[src/rtl/fifo_pkg.sv]
// fifo_pkg: Gray-code helpers and parameter sanity check shared by the multi-channel write controller
package fifo_pkg;
  localparam int GW = 32;
  function automatic logic [GW-1:0] bin2gray(input logic [GW-1:0] b);
    return b ^ (b >> 1);
  endfunction
  // Callers zero-extend narrower pointers to GW and truncate the result, so one body serves every width.
  function automatic logic [GW-1:0] gray2bin(input logic [GW-1:0] g);
    logic [GW-1:0] b;
    b[GW-1] = g[GW-1];
    for (int i = GW-2; i >= 0; i--) b[i] = b[i+1] ^ g[i];
    return b;
  endfunction
  function automatic bit params_ok(input int num_ch, input int addr_w, input int afull_lvl);
    return num_ch >= 2 && afull_lvl >= 1 && afull_lvl <= (1 << addr_w);
  endfunction
endpackage

[src/rtl/fifo_wr_chan.sv]
// fifo_wr_chan: one channel's write pointer, read-pointer synchroniser and status flags
//   wclk/reset      write clock, async active-low reset
//   req_i           write requested for this channel
//   rptr_gray_i     unsynchronised Gray read pointer
//   ovf_clear_i     clears the sticky overflow flag
//   accept_o        request accepted this cycle
//   slot_o          slot the next write lands in
//   wgray_o         registered Gray write pointer
//   occu_o          registered occupancy
//   full_o/afull_o  full / almost-full, from registers only
//   ovf_o           sticky overflow
module fifo_wr_chan
  import fifo_pkg::*;
#(
  parameter int ADDR_W    = 4,
  parameter int AFULL_LVL = (1 << ADDR_W) - 1
) (
  input  logic              wclk,
  input  logic              reset,
  input  logic              req_i,
  input  logic [ADDR_W:0]   rptr_gray_i,
  input  logic              ovf_clear_i,
  output logic              accept_o,
  output logic [ADDR_W-1:0] slot_o,
  output logic [ADDR_W:0]   wgray_o,
  output logic [ADDR_W:0]   occu_o,
  output logic              full_o,
  output logic              afull_o,
  output logic              ovf_o
);
  // Full when the Gray write pointer equals the read pointer with its top two bits flipped.
  localparam logic [ADDR_W:0] FLIP = (ADDR_W+1)'(3) << (ADDR_W - 1);
  logic [ADDR_W:0] wbin_q, wbin_d, wgray_q, wgray_d, rmeta_q, rsync_q, occu_q, rbin, occ;
  logic ovf_q, ovf_d;
  assign rbin     = (ADDR_W+1)'(gray2bin(GW'(rsync_q)));
  assign occ      = wbin_q - rbin;
  assign full_o   = wgray_q == (rsync_q ^ FLIP);
  assign afull_o  = occ >= (ADDR_W+1)'(AFULL_LVL);
  assign accept_o = req_i & ~full_o;
  assign wbin_d   = accept_o ? wbin_q + (ADDR_W+1)'(1) : wbin_q;
  assign wgray_d  = (ADDR_W+1)'(bin2gray(GW'(wbin_d)));
  // A rejected request sets the flag even when a clear arrives in the same cycle.
  assign ovf_d    = (req_i & full_o) | (ovf_q & ~ovf_clear_i);
  always_ff @(posedge wclk or negedge reset) begin
    if (!reset) begin
      wbin_q  <= '0;
      wgray_q <= '0;
      rmeta_q <= '0;
      rsync_q <= '0;
      occu_q  <= '0;
      ovf_q   <= 1'b0;
    end else begin
      wbin_q  <= wbin_d;
      wgray_q <= wgray_d;
      rmeta_q <= rptr_gray_i;
      rsync_q <= rmeta_q;
      occu_q  <= occ;
      ovf_q   <= ovf_d;
    end
  end
  assign slot_o  = wbin_q[ADDR_W-1:0];
  assign wgray_o = wgray_q;
  assign occu_o  = occu_q;
  assign ovf_o   = ovf_q;
endmodule

[src/rtl/fifo_write_mc.sv]
// fifo_write_mc: write-side controller for NUM_CH circular queues sharing one {channel, slot} memory
//   wclk/reset     write clock, async active-low reset (release expected synchronous to wclk)
//   write_enable   write request for channel wch; wch >= NUM_CH is ignored
//   wdata          write data, registered into mem_wdata on accept
//   rptr_gray      packed per-channel Gray read pointers from the read domain
//   ovf_clear      per-channel overflow clear
//   waddr/wen      registered memory write address and strobe
//   mem_wdata      registered write data aligned with wen
//   wptr_gray      packed registered Gray write pointers
//   full, almost_full, fifo_occu_in, overflow   per-channel status
module fifo_write_mc
  import fifo_pkg::*;
#(
  parameter int ADDR_W    = 4,
  parameter int NUM_CH    = 4,
  parameter int AFULL_LVL = (1 << ADDR_W) - 1,
  parameter int DATA_W    = 8,
  localparam int CH_W     = $clog2(NUM_CH)
) (
  input  logic                         wclk,
  input  logic                         reset,
  input  logic                         write_enable,
  input  logic [CH_W-1:0]              wch,
  input  logic [DATA_W-1:0]            wdata,
  input  logic [NUM_CH*(ADDR_W+1)-1:0] rptr_gray,
  input  logic [NUM_CH-1:0]            ovf_clear,
  output logic [CH_W+ADDR_W-1:0]       waddr,
  output logic                         wen,
  output logic [DATA_W-1:0]            mem_wdata,
  output logic [NUM_CH*(ADDR_W+1)-1:0] wptr_gray,
  output logic [NUM_CH-1:0]            full,
  output logic [NUM_CH-1:0]            almost_full,
  output logic [NUM_CH*(ADDR_W+1)-1:0] fifo_occu_in,
  output logic [NUM_CH-1:0]            overflow
);
  if (!params_ok(NUM_CH, ADDR_W, AFULL_LVL)) begin : g_bad_params
    $error("fifo_write_mc: need NUM_CH >= 2 and 1 <= AFULL_LVL <= 2**ADDR_W");
  end
  logic [NUM_CH-1:0] req, accept;
  logic [ADDR_W-1:0] slot [NUM_CH];
  logic [ADDR_W-1:0] slot_sel;
  logic [CH_W+ADDR_W-1:0] waddr_q, waddr_d;
  logic [DATA_W-1:0] wdata_q, wdata_d;
  logic wen_q, wen_d;
  for (genvar c = 0; c < NUM_CH; c++) begin : g_ch
    assign req[c] = write_enable && wch == CH_W'(c);
    fifo_wr_chan #(.ADDR_W(ADDR_W), .AFULL_LVL(AFULL_LVL)) u_chan (
      .wclk        (wclk),
      .reset       (reset),
      .req_i       (req[c]),
      .rptr_gray_i (rptr_gray[c*(ADDR_W+1) +: ADDR_W+1]),
      .ovf_clear_i (ovf_clear[c]),
      .accept_o    (accept[c]),
      .slot_o      (slot[c]),
      .wgray_o     (wptr_gray[c*(ADDR_W+1) +: ADDR_W+1]),
      .occu_o      (fifo_occu_in[c*(ADDR_W+1) +: ADDR_W+1]),
      .full_o      (full[c]),
      .afull_o     (almost_full[c]),
      .ovf_o       (overflow[c])
    );
  end
  // At most one channel accepts per cycle, so an OR of gated slots is the mux.
  always_comb begin
    slot_sel = '0;
    for (int i = 0; i < NUM_CH; i++) slot_sel |= accept[i] ? slot[i] : '0;
  end
  assign wen_d   = |accept;
  assign waddr_d = wen_d ? {wch, slot_sel} : waddr_q;
  assign wdata_d = wen_d ? wdata : wdata_q;
  always_ff @(posedge wclk or negedge reset) begin
    if (!reset) begin
      waddr_q <= '0;
      wen_q   <= 1'b0;
      wdata_q <= '0;
    end else begin
      waddr_q <= waddr_d;
      wen_q   <= wen_d;
      wdata_q <= wdata_d;
    end
  end
  assign waddr     = waddr_q;
  assign wen       = wen_q;
  assign mem_wdata = wdata_q;
endmodule

[config.mk]
export PLATFORM = asap7
export DESIGN_NAME = fifo_write_mc
export DESIGN_NICKNAME = d
export VERILOG_FILES = /design/src/rtl/fifo_pkg.sv /design/src/rtl/fifo_wr_chan.sv /design/src/rtl/fifo_write_mc.sv
export SDC_FILE = /design/constraint.sdc
export NUM_CORES = 1
export LEC_CHECK = 0
export BUFFER_PORTS_ARGS = -buffer_cell BUFx4_ASAP7_75t_R
export CORE_UTILIZATION = 40
export CORNER = TC
export DETAILED_ROUTE_END_ITERATION = 8
export PLACE_DENSITY_LB_ADDON = 0.25
export SETUP_SLACK_MARGIN = 5.0
export SYNTH_ARGS = -nofsm -noshare
export SYNTH_HDL_FRONTEND = slang
export SYNTH_HIERARCHICAL = 1
export SYNTH_MINIMUM_KEEP_SIZE = 0
export SYNTH_SLANG_ARGS = --single-unit
[constraint.sdc]
# times in ps, capacitances in fF
create_clock -name wclk -period 560 [get_ports wclk]
set_clock_uncertainty 20 [all_clocks]
set_input_delay 56 -clock wclk [delete_from_list [all_inputs] [get_ports wclk]]
set_output_delay 56 -clock wclk [all_outputs]
set_load 0.5 [all_outputs]
=== Word level (Yosys, flattened, before mapping) ===
Index checks and enable logic that the tools add are counted.

* Logic and storage cells: 111
* Register bits after elaboration: 119
* Bits of input ports: 37

* Muxes and demuxes: 8
* $lt $le $gt $ge: 4
* Bitwise gates (word level): 51
* Add/subtract/negate cells: 8
* Eq/ne operators: 7
* Reductions and logical operators: 6

{| class="wikitable"
|+ Operators with widths
! kind !! count
|-
| $add A5 B1 Y5 const B || 4
|-
| $eq A5 B5 Y1 || 4
|-
| $ge A5 B4 Y1 const B || 4
|-
| $mux W5 || 4
|-
| $sub A5 B5 Y5 || 4
|-
| $xor A5 B4 Y5 || 4
|-
| $mux W4 || 4
|-
| $xor A1 B1 Y1 || 16
|-
| $and A1 B1 Y1 || 12
|-
| $or A4 B4 Y4 || 3
|-
| $not A1 Y1 || 8
|-
| $not A2 Y2 || 4
|-
| $eq A2 B2 Y1 const B || 2
|-
| $logic_and A1 B1 Y1 || 4
|-
| $or A1 B1 Y1 || 4
|-
| $reduce_or A4 Y1 || 1
|-
| $eq A2 B1 Y1 const B || 1
|-
| $logic_not A2 Y1 || 1
|}

=== Longest topological paths before layout ===
Gate-level depths: netlist (run 1).

* Depth in word-level cells: 8
* Mapped depth: 11
* Mapped depth without buffers: 10

=== Hierarchy ===
The synthesis (run 1) kept the hierarchy.

{| class="wikitable"
|+ By module, submodules not included
! module !! area each (µm²) !! times used !! cells an instance
|-
| fifo_wr_chan (g_ch[1].u_chan ...) || 19.158 || 3 || 118
|-
| fifo_wr_chan (g_ch[0].u_chan) || 18.823 || 1 || 117
|-
| fifo_write_mc || 11.897 || 1 || 81
|}

=== Worst setup path before layout (run 1) ===
Ideal clock, no wire load.

* Path kind: register to output
* Start point: reg g_ch[1].u_chan.rsync_q[2]
* End point: out almost_full[1]
* Data arrival time: 392.4 ps
* Required time: 484.0 ps
* Cell stages (with the launch flop): 11
* Setup slack: 91.6 ps
* Path through: DFFASRHQNx1 XNOR2x2 OR3x1 AND3x1 XNOR2x2 AND2x2 FAx1 XNOR2x2 XNOR2x2 AND4x1 AO31x2

* Word-level cells in the longest chain between the ends: 5

{| class="wikitable"
|+ RTL lines
! element !! line !! RTL
|-
| start: declaration || fifo_wr_chan.sv:33 || <nowiki>logic [ADDR_W:0] wbin_q, wbin_d, wgray_q, wgray_d, rmeta_q, rsync_q, occu_q, rbin, occ;</nowiki>
|-
| start signal: assignment || fifo_wr_chan.sv:56 || <nowiki>rsync_q <= rmeta_q;</nowiki>
|-
| $xor A1 B1 Y1 (*) || fifo_pkg.sv:11 || <nowiki>for (int i = GW-2; i >= 0; i--) b[i] = b[i+1] ^ g[i];</nowiki>
|-
| $xor A1 B1 Y1 (2 in series) || fifo_pkg.sv:11 ||
|-
| $sub A5 B5 Y5 (*) || fifo_wr_chan.sv:36 || <nowiki>assign occ = wbin_q - rbin;</nowiki>
|-
| net g_ch[1].u_chan.occ[2] || fifo_wr_chan.sv:33 ||
|-
| $ge A5 B4 Y1 (*) || fifo_wr_chan.sv:38 || <nowiki>assign afull_o = occ >= (ADDR_W+1)'(AFULL_LVL);</nowiki>
|-
| end: declaration || fifo_write_mc.sv:32 || <nowiki>output logic [NUM_CH-1:0] almost_full,</nowiki>
|}

The timed path passes the listed nets; every way through them passes the cells marked *.

=== Worst setup path in the final report (run 1) ===
* Start point: reg g_ch[1].u_chan.rsync_q[3]
* End point: out almost_full[1]

* Word-level cells in the longest chain between the ends: 6

{| class="wikitable"
|+ RTL lines
! element !! line
|-
| $xor A1 B1 Y1 (*) || fifo_pkg.sv:11
|-
| $xor A1 B1 Y1 (3 in series) || fifo_pkg.sv:11
|-
| $sub A5 B5 Y5 (*) || fifo_wr_chan.sv:36
|-
| net g_ch[1].u_chan.occ[4] || fifo_wr_chan.sv:33
|-
| $ge A5 B4 Y1 (*) || fifo_wr_chan.sv:38
|}

Marks and branches as above.

==> summary.md, run 1 <==
| Metric | Value |
|---|---|
| Pleak | `85.7 nW` |
| Vias in the first global route | `5833` |
| Multi-input logic area | `37.5 µm²` |
| Initial Util | `0.409` |
| Initial DRC Count | `91` |
| Share of layout cells above drive strength 1 | `0.483` |
| Clock Tree Root | `BUFx4` |
| Clock sinks | `115` |
| Area share of the largest cell type after synthesis | `0.494` |
| Net Switching | `0.393 mW` |
| Final setup margin | `-4.79 ps` |
| Commonest non-fill, non-tap cell in the layout | `INVx1` |
| Crit-path max FO | `4` |
| DRC Markers | `0` |
| CP required | `484 ps` |
| Slew margin rel. | `0.302` |
| Die Height | `about 17 µm` |
| Hpwl dp | `1.20 mm` |
| Worst hold path type | `input port to flop` |
| Syn Inst Count | `552` |
| Layout Cells excl Fill | `1021` |
| Top cell type by total area after synthesis | `DFFASRHQNx1` |
| Endpoints failing hold | `0` |
| Ant. Diodes | `0` |
| Vias | `5804` |
| DR vias/cell | `5.68` |
| Cell variety after synth | `39` |
| Final TNS setup | `-4.79 ps` |
| Post-route ant nets | `0` |
| CTS tree | `done` |
| # fillers | `about 1100` |
| Routed wire length | `1.65 mm` |
| Pre-CTS setup slack | `roughly 54 ps` |
| Violated checks | `negative setup slack` |
| Wire per inst | `1.61 µm` |
| Largest net degree at the start of global routing | `between 80 and 90` |
| CTS Buffer Depth | `2` |
| I/O pin count | `104` |
| GRT overflow | `0` |
| Combinational Power Share | `0.458` |
| Sequential cell area | `43.6 µm²` |
| Worst VDD drop | `0.00334 V` |
| Data arrival time of the worst path | `489 ps` |
| Crit Path Class | `flop to output pin` |
| Pin slew with the least headroom to its limit | `223 ps` |
| Synth Register Bits | `115` |
| Final worst-path cycle share | `1.01` |
| Seq pwr share | `0.314` |
| Seq/Total Area, Yosys | `0.494` |
| Ys Warns | `36` |
| H-tree Lvls | `4` |
| Most frequent cells in the layout | `INVx1, DFFASRHQNx1, TIEHIx1` |
| Area growth syn-to-layout | `37.2%` |
| Synth area leaders | `DFFASRHQNx1, XNOR2x2, INVx1` |
| Reg clk slew, reported paths | `14 ps` |
| Type of origin of the critical path | `flop` |
| CORE AREA | `216 µm²` |
| FP Rows | `54` |
| Status | `finished, violations left` |
| Synth Cell Area | `just under 90 µm²` |
| Placer Congestion | `0.532` |
| Pwr dens | `10700 nW/µm²` |
| PortBufs | `103` |
| Clock latency on the worst-skew pair | `83 ps` |
| Die Wd | `about 17 µm` |
| CP Capture Type | `output pin` |
| Finished Core Util | `0.561` |
| Final nets | `941` |
| Gr usage total | `0.0733` |
| MaxCap Viol Count | `0` |
| Tmin final | `565 ps` |
| RSZ-0062 raised after global routing | `yes` |
| Dpl cells | `863` |
| Final Max Tran Viols | `0` |
| Global-route wire length before repair | `2.67 mm` |
| Die area | `284 µm²` |
| Mapped Avg Cell Area | `0.160 µm²` |
| Achievable frequency | `1.77 GHz` |
| Initial DRT Pass Iterations | `4` |
| Finish-stage setup viols | `1` |
| P_int | `0.905 mW` |
| Clock power share | `0.228` |
| CTS Buf Count | `17` |
| Final hold slack | `5.36 ps` |
| Sw Ratio | `0.303` |
## worst max-delay path, stage by stage (launching register included)
cell and delay [ps]:
DFFASRHQNx1 62, XNOR2x2 47, OR3x1 38, AND3x4 28, XNOR2x2 29, AND2x4 19
FAx1 24, OA211x2 50, AO221x1 33, XNOR2x2 32, AO31x2 25, BUFx6f 16
## Yosys cell counts, drive strengths merged
cell type / count
INV: 123
DFFASRHQN: 115
XNOR2: 80
AND2: 28
AND3: 23
AO21: 19
OR2: 19
NOR2: 18
OR3: 16
BUF: 13
XOR2: 12
OA211: 9
AOI22: 8
OA21: 7
OAI21: 7
AO31: 6
NAND2: 6
AOI21: 5
OR4: 5
TIEHI: 5
AND5: 4
AO221: 4
AO22: 4
FA: 4
MAJ: 4
AND4: 3
OR5: 3
AOI221: 1
NAND3: 1
## worst paths after layout
path                                                start                   endpoint  slack (ps)  cells after the start
worst max-delay path            g_ch[1].u_chan/rsync_q[3]             almost_full[1]          -5                     11
worst min-delay path                         write_enable       g_ch[3].u_chan/ovf_o           5                      3
worst max register to register  g_ch[0].u_chan/rsync_q[2]               mem_wdata[6]         133                      9
worst min register to register  g_ch[3].u_chan/rmeta_q[3]  g_ch[3].u_chan/rsync_q[3]          22                      1
max in group asynchronous                           reset   g_ch[3].u_chan/wbin_q[3]         343                      4
min in group asynchronous                           reset   g_ch[3].u_chan/occu_o[0]          12                      3
## state kept, by name (all words and copies together), names as in the netlist
register             count
g_ch.u_chan/occu_o      20
g_ch.u_chan/rmeta_q     20
g_ch.u_chan/rsync_q     20
g_ch.u_chan/wbin_q      20
g_ch.u_chan/wgray_o     16
mem_wdata                8
waddr                    6
g_ch.u_chan/ovf_o        4
wen                      1
## power groups by stage
stage / Combinational [mW] / Sequential, mW / Clock, mW
floorplan: 0.422 / 0.393 / 0
global placement: 0.555 / 0.412 / 0
detailed placement: 0.560 / 0.414 / 0
CTS: 0.586 / 0.408 / 0.299
global route: 0.624 / 0.414 / 0.307
finish: 0.595 / 0.407 / 0.296
## timing repair
action | 4_1_cts | 5_1_grt
setup endpoints to repair | 4 | 4
pin swaps | 32 | 29
resized for setup | 10 | 10
hold endpoints to repair | 50 | 8
hold buffers | 81 | 8
setup buffers | 31 | 6
## metrics by stage
step           power [mW]  instance area (µm²)
3_3_place_gp        0.967                  105
6_report             1.30                  121
4_1_cts              1.29                  120
3_5_place_dp        0.974                  105
5_1_grt              1.35                  121
2_1_floorplan       0.815                 93.0
## routing by layer
metal  routed length (µm)  track usage  vias to the layer above  share of wire
M2                    552        0.136                     3202           0.34
M5                     63       0.0225                        0          0.038
M3                    928        0.169                      255           0.56
M1                      -            -                     2269              -
M4                    101       0.0265                       78          0.061
M6                      0            0                        0              0
M7                      0            0                        -              0
## cells by family (layout without fill, tap and decap cells)
kind of cell,Yosys count,after routing,share of synthesized area
adder cells (fa/ha/maj),8,8,0.0152
other,5,115,0.00248
buffers and inverters,136,387,0.0827
flip-flops,115,115,0.494
XOR/XNOR,92,92,0.169
AO/OA/AOI/OAI,70,70,0.101
AND/OR/NAND/NOR,126,126,0.136
## area by class of cell
class	count	area share
tap	108	0.0260
sequential	115	0.360
timing repair buffer	232	0.171
clock buffer	28	0.0435
multi-input combinational	296	0.310
tie	115	0.0416
clock inverter	4	0.00277
inverter	123	0.0452
Power figures use the tool's default switching activity.
==> run 2, diff against run 1 <==
--- a/config.mk
+++ b/config.mk
@@ -5,8 +5,9 @@
 export SDC_FILE = /design/constraint.sdc
 export NUM_CORES = 1
 export LEC_CHECK = 0
+export ABC_AREA = 1
 export BUFFER_PORTS_ARGS = -buffer_cell BUFx4_ASAP7_75t_R
-export CORE_UTILIZATION = 40
+export CORE_UTILIZATION = 55
 export CORNER = TC
 export DETAILED_ROUTE_END_ITERATION = 8
 export PLACE_DENSITY_LB_ADDON = 0.25
==> run 2 against run 1 <==
  * The flow finishes with violations (negative hold slack)
  * Synthesized area up 10%
  * Cell count up 5.3%
  * Cell area up 2.8%
  * Worst hold slack worse by 5.5 ps
  * Die area down 18%
  * Largest power group unchanged
  * Setup slack better by 33 ps
  * Global-route usage up 2.2 points
==> summary.md, run 2 <==
| Metric | Value |
|---|---|
| Crit path depth | `11 (unchanged)` |
| Cell variety after synth | `27 (-31%)` |
| Post-CTS Setup Bufs | `0 (-100%)` |
| M3 routed WL | `912 µm (-1.7%)` |
| DR vias/cell | `5.93 (+4.4%)` |
| Gr usage total | `0.0950 (+0.0218)` |
| Violated checks | `negative hold slack` |
| Routed wire length | `1.71 mm (+3.6%)` |
| Final Max Tran Viols | `0 (unchanged)` |
| Worst hold path type | `input port to async pin` |
| CP peak stage delay | `83 ps (+21 ps)` |
| Placer Congestion | `0.590 (+11%)` |
| Initial DRT Pass Iterations | `4 (unchanged)` |
| CORE AREA | `171 µm² (-21%)` |
| Clock sinks | `115 (unchanged)` |
| Final nets | `1007 (+7.0%)` |
| Tmin final | `532 ps (-33.2 ps)` |
| Vias in the first global route | `6411 (+9.9%)` |
| H-tree Lvls | `4 (unchanged)` |
| Initial DRC Count | `128 (+41%)` |
| Type of origin of the critical path | `flop` |
| Wire length on M2 | `586 µm (+6.2%)` |
| Final hold slack | `-0.188 ps (-5.55 ps)` |
| Top FF cell, synth | `DFFASRHQNx1` |
| Global-route wire length before repair | `2.86 mm (+7.2%)` |
| Post-route ant nets | `0 (unchanged)` |
| Achievable frequency | `1.88 GHz (+6.3%)` |
| Final TNS setup | `0 ps (+4.79 ps)` |
| I/O pin count | `104 (unchanged)` |
| Pin slew with the least headroom to its limit | `234 ps (+10.8 ps)` |
| Vias | `6379 (+9.9%)` |
| # fillers | `852 (-19%)` |
| Reg clk slew, reported paths | `16 ps (+2 ps)` |
| Clock power share | `0.222 (-0.006)` |
| Pleak | `84.1 nW (-1.9%)` |
| MaxCap Viol Count | `0 (unchanged)` |
| Area share of the largest cell type after synthesis | `0.448 (-0.0458)` |
| Finished Core Util | `0.726 (+0.165)` |
| Synth area leaders | `DFFASRHQNx1, XOR2x2, OAI21x1` |
| Net Switching | `0.447 mW (+14%)` |
| FP Rows | `48 (-11%)` |
| Seq pwr share | `0.324 (+0.010)` |
| RSZ-0062 raised after global routing | `no` |
| Endpoints failing hold | `2 (+2)` |
| CTS Buf Count | `17 (unchanged)` |
| Finish-stage setup viols | `0 (-1)` |
| Mapped Avg Cell Area | `0.146 µm² (-8.9%)` |
| PortBufs | `103 (unchanged)` |
| Ant. Diodes | `0 (unchanged)` |
| GRT overflow | `0 (unchanged)` |
| Final worst-path cycle share | `0.949 (-0.0594)` |
| Async SR Flop Fraction | `1.00 (unchanged)` |
| CP Capture Type | `output pin` |
| Crit-path max FO | `6 (+2)` |
| Clock latency on the worst-skew pair | `84 ps (about the same)` |
| Multi-input logic area | `44.3 µm² (+18%)` |
| Hpwl dp | `1.30 mm (+8.5%)` |
| Wire per inst | `1.59 µm (-1.6%)` |
| Synth Register Bits | `115 (unchanged)` |
| DRC Markers | `0 (unchanged)` |
| Syn Inst Count | `668 (+21%)` |
| Area growth syn-to-layout | `28.0%` |
| CP Cell Sequence | `XOR2x2 > NAND2x1 > AOI21x1 > OAI21x1 > AOI21x1 > FAx1 > AND3x1 > OAI22x1 > XNOR2x1 > OAI21x1 > BUFx4` |
| Most instantiated cells after synthesis | `DFFASRHQNx1, INVx1, NOR2x1` |
| Top cell type by total area after synthesis | `DFFASRHQNx1` |
| Crit Path Class | `flop to output pin` |
| Die Height | `15.3 µm (-9.2%)` |
| DR WL M4 | `171 µm (+69%)` |
| Pwr dens | `9960 nW/µm² (-7.2%)` |
| Die area | `234 µm² (-18%)` |
| Most frequent cells in the layout | `DFFASRHQNx1, TIEHIx1, INVx1` |
| Initial Util | `0.567 (+0.158)` |
| R2R cell count | `8 (-1)` |
| Share of layout cells above drive strength 1 | `0.358 (-0.126)` |
| CP required | `484 ps (about the same)` |
| Largest net degree at the start of global routing | `90 (+7.1%)` |
| Clock Tree Root | `BUFx4` |
| Crit path max-delay cell type | `DFFASRHQNx1` |
| Worst VDD drop | `0.00311 V (-6.9%)` |
| CTS tree | `done` |
| Die Wd | `15.3 µm (-9.2%)` |
| Slew margin rel. | `0.268 (-0.0336)` |
| Sw Ratio | `0.360 (+0.0580)` |
| Combinational Power Share | `0.454 (-0.004)` |
| Sequential cell area | `43.6 µm² (unchanged)` |
| WP buf/inv | `1 (unchanged)` |
| Seq/Total Area, Yosys | `0.448 (-0.0458)` |
| CTS Buffer Depth | `2 (unchanged)` |
| P_int | `0.792 mW (-12%)` |
| Status | `finished, violations left` |
| Ys Warns | `36 (unchanged)` |
| Synth Cell Area | `97.2 µm² (+10%)` |
| Count leader, synth | `DFFASRHQNx1` |
| Data arrival time of the worst path | `456 ps (-33 ps)` |
| Delay-heaviest family, CP | `compound AO/OA/AOI/OAI gates` |
-- run 2: cells by family (layout without fill, tap and decap cells) --
family,count (synthesis),in the layout,share of synthesized area
DFF,115,115,0.448
and+or+nand+nor,191,191,0.196
xor gates and xnor gates,60,60,0.100
buffers and inverters,163,364,0.0931
adders and majority gates,4,4,0.00840
other,5,115,0.00225
AOI/OAI and AO/OA,130,130,0.152
-- run 2: path summary, 6_finish.rpt --
kind / from / end / slack, ps
min in group wclk: write_enable / g_ch[3].u_chan/ovf_o / 6
worst max-delay path: g_ch[2].u_chan/rsync_q[3] / almost_full[2] / 28
worst min register to register: g_ch[3].u_chan/rmeta_q[1] / g_ch[3].u_chan/rsync_q[1] / 23
worst max register to register: g_ch[3].u_chan/rsync_q[1] / mem_wdata[5] / 131
worst min-delay path: reset / g_ch[0].u_chan/rmeta_q[1] / -0.2
max in group asynchronous: reset / g_ch[1].u_chan/wbin_q[3] / 362
-- run 2: worst reg2reg max path, stage by stage (launching register included) --
cell	delay, ps
DFFASRHQNx1	89
XOR2x2	46
OR3x1	24
OAI21x1	21
INVx1	42
NOR2x2	63
NAND2x2	66
NOR2x1	24
NOR2x1	13
-- run 2: stage by stage --
stage | cell area (µm²) | worst slack [ps] | std cells | power (mW) | hold slack (ps)
2_1_floorplan | 102 | 168 | 778 | 0.801 | 14.8
6_report | 124 | 28.5 | 1075 | 1.24 | -0.188
4_1_cts | 124 | 25.1 | 1074 | 1.25 | 0.167
3_3_place_gp | 113 | 129 | 956 | 0.951 | 26.6
3_5_place_dp | 113 | 116 | 956 | 0.962 | 27.1
5_1_grt | 124 | 8.78 | 1075 | 1.28 | 2.66
-- run 2: power groups by stage --
stage | clock (mW) | combinational, mW | sequential, mW
4_1_cts | 0.277 | 0.566 | 0.402
5_1_grt | 0.285 | 0.590 | 0.407
3_3_place_gp | 0 | 0.546 | 0.405
3_5_place_dp | 0 | 0.554 | 0.407
6_report | 0.275 | 0.563 | 0.401
2_1_floorplan | 0 | 0.417 | 0.384
-- run 2: final cells by class --
cell class	instances	area share
flip-flops and latches	115	0.350
clock buffers	20	0.0320
multi-input cells	385	0.356
well taps	96	0.0225
inverters	141	0.0531
tie cells	115	0.0404
clock inverters	12	0.00937
repair buffers	191	0.136
-- run 2: metal layers --
metal / vias to the layer above / part of all wire / GRT usage
M6: 0 / 0 / 0
M4: 58 / 0.10 / 0.0417
M1: 2472 / - / -
M3: 323 / 0.53 / 0.205
M2: 3526 / 0.34 / 0.195
M7: - / 0 / 0
M5: 0 / 0.021 / 0.0230
-- run 2: repair_timing --
item	CTS	global route
endpoints found under the hold margin	64	1
setup endpoints to repair	0	0
resized for setup	0	0
hold buffers	86	1
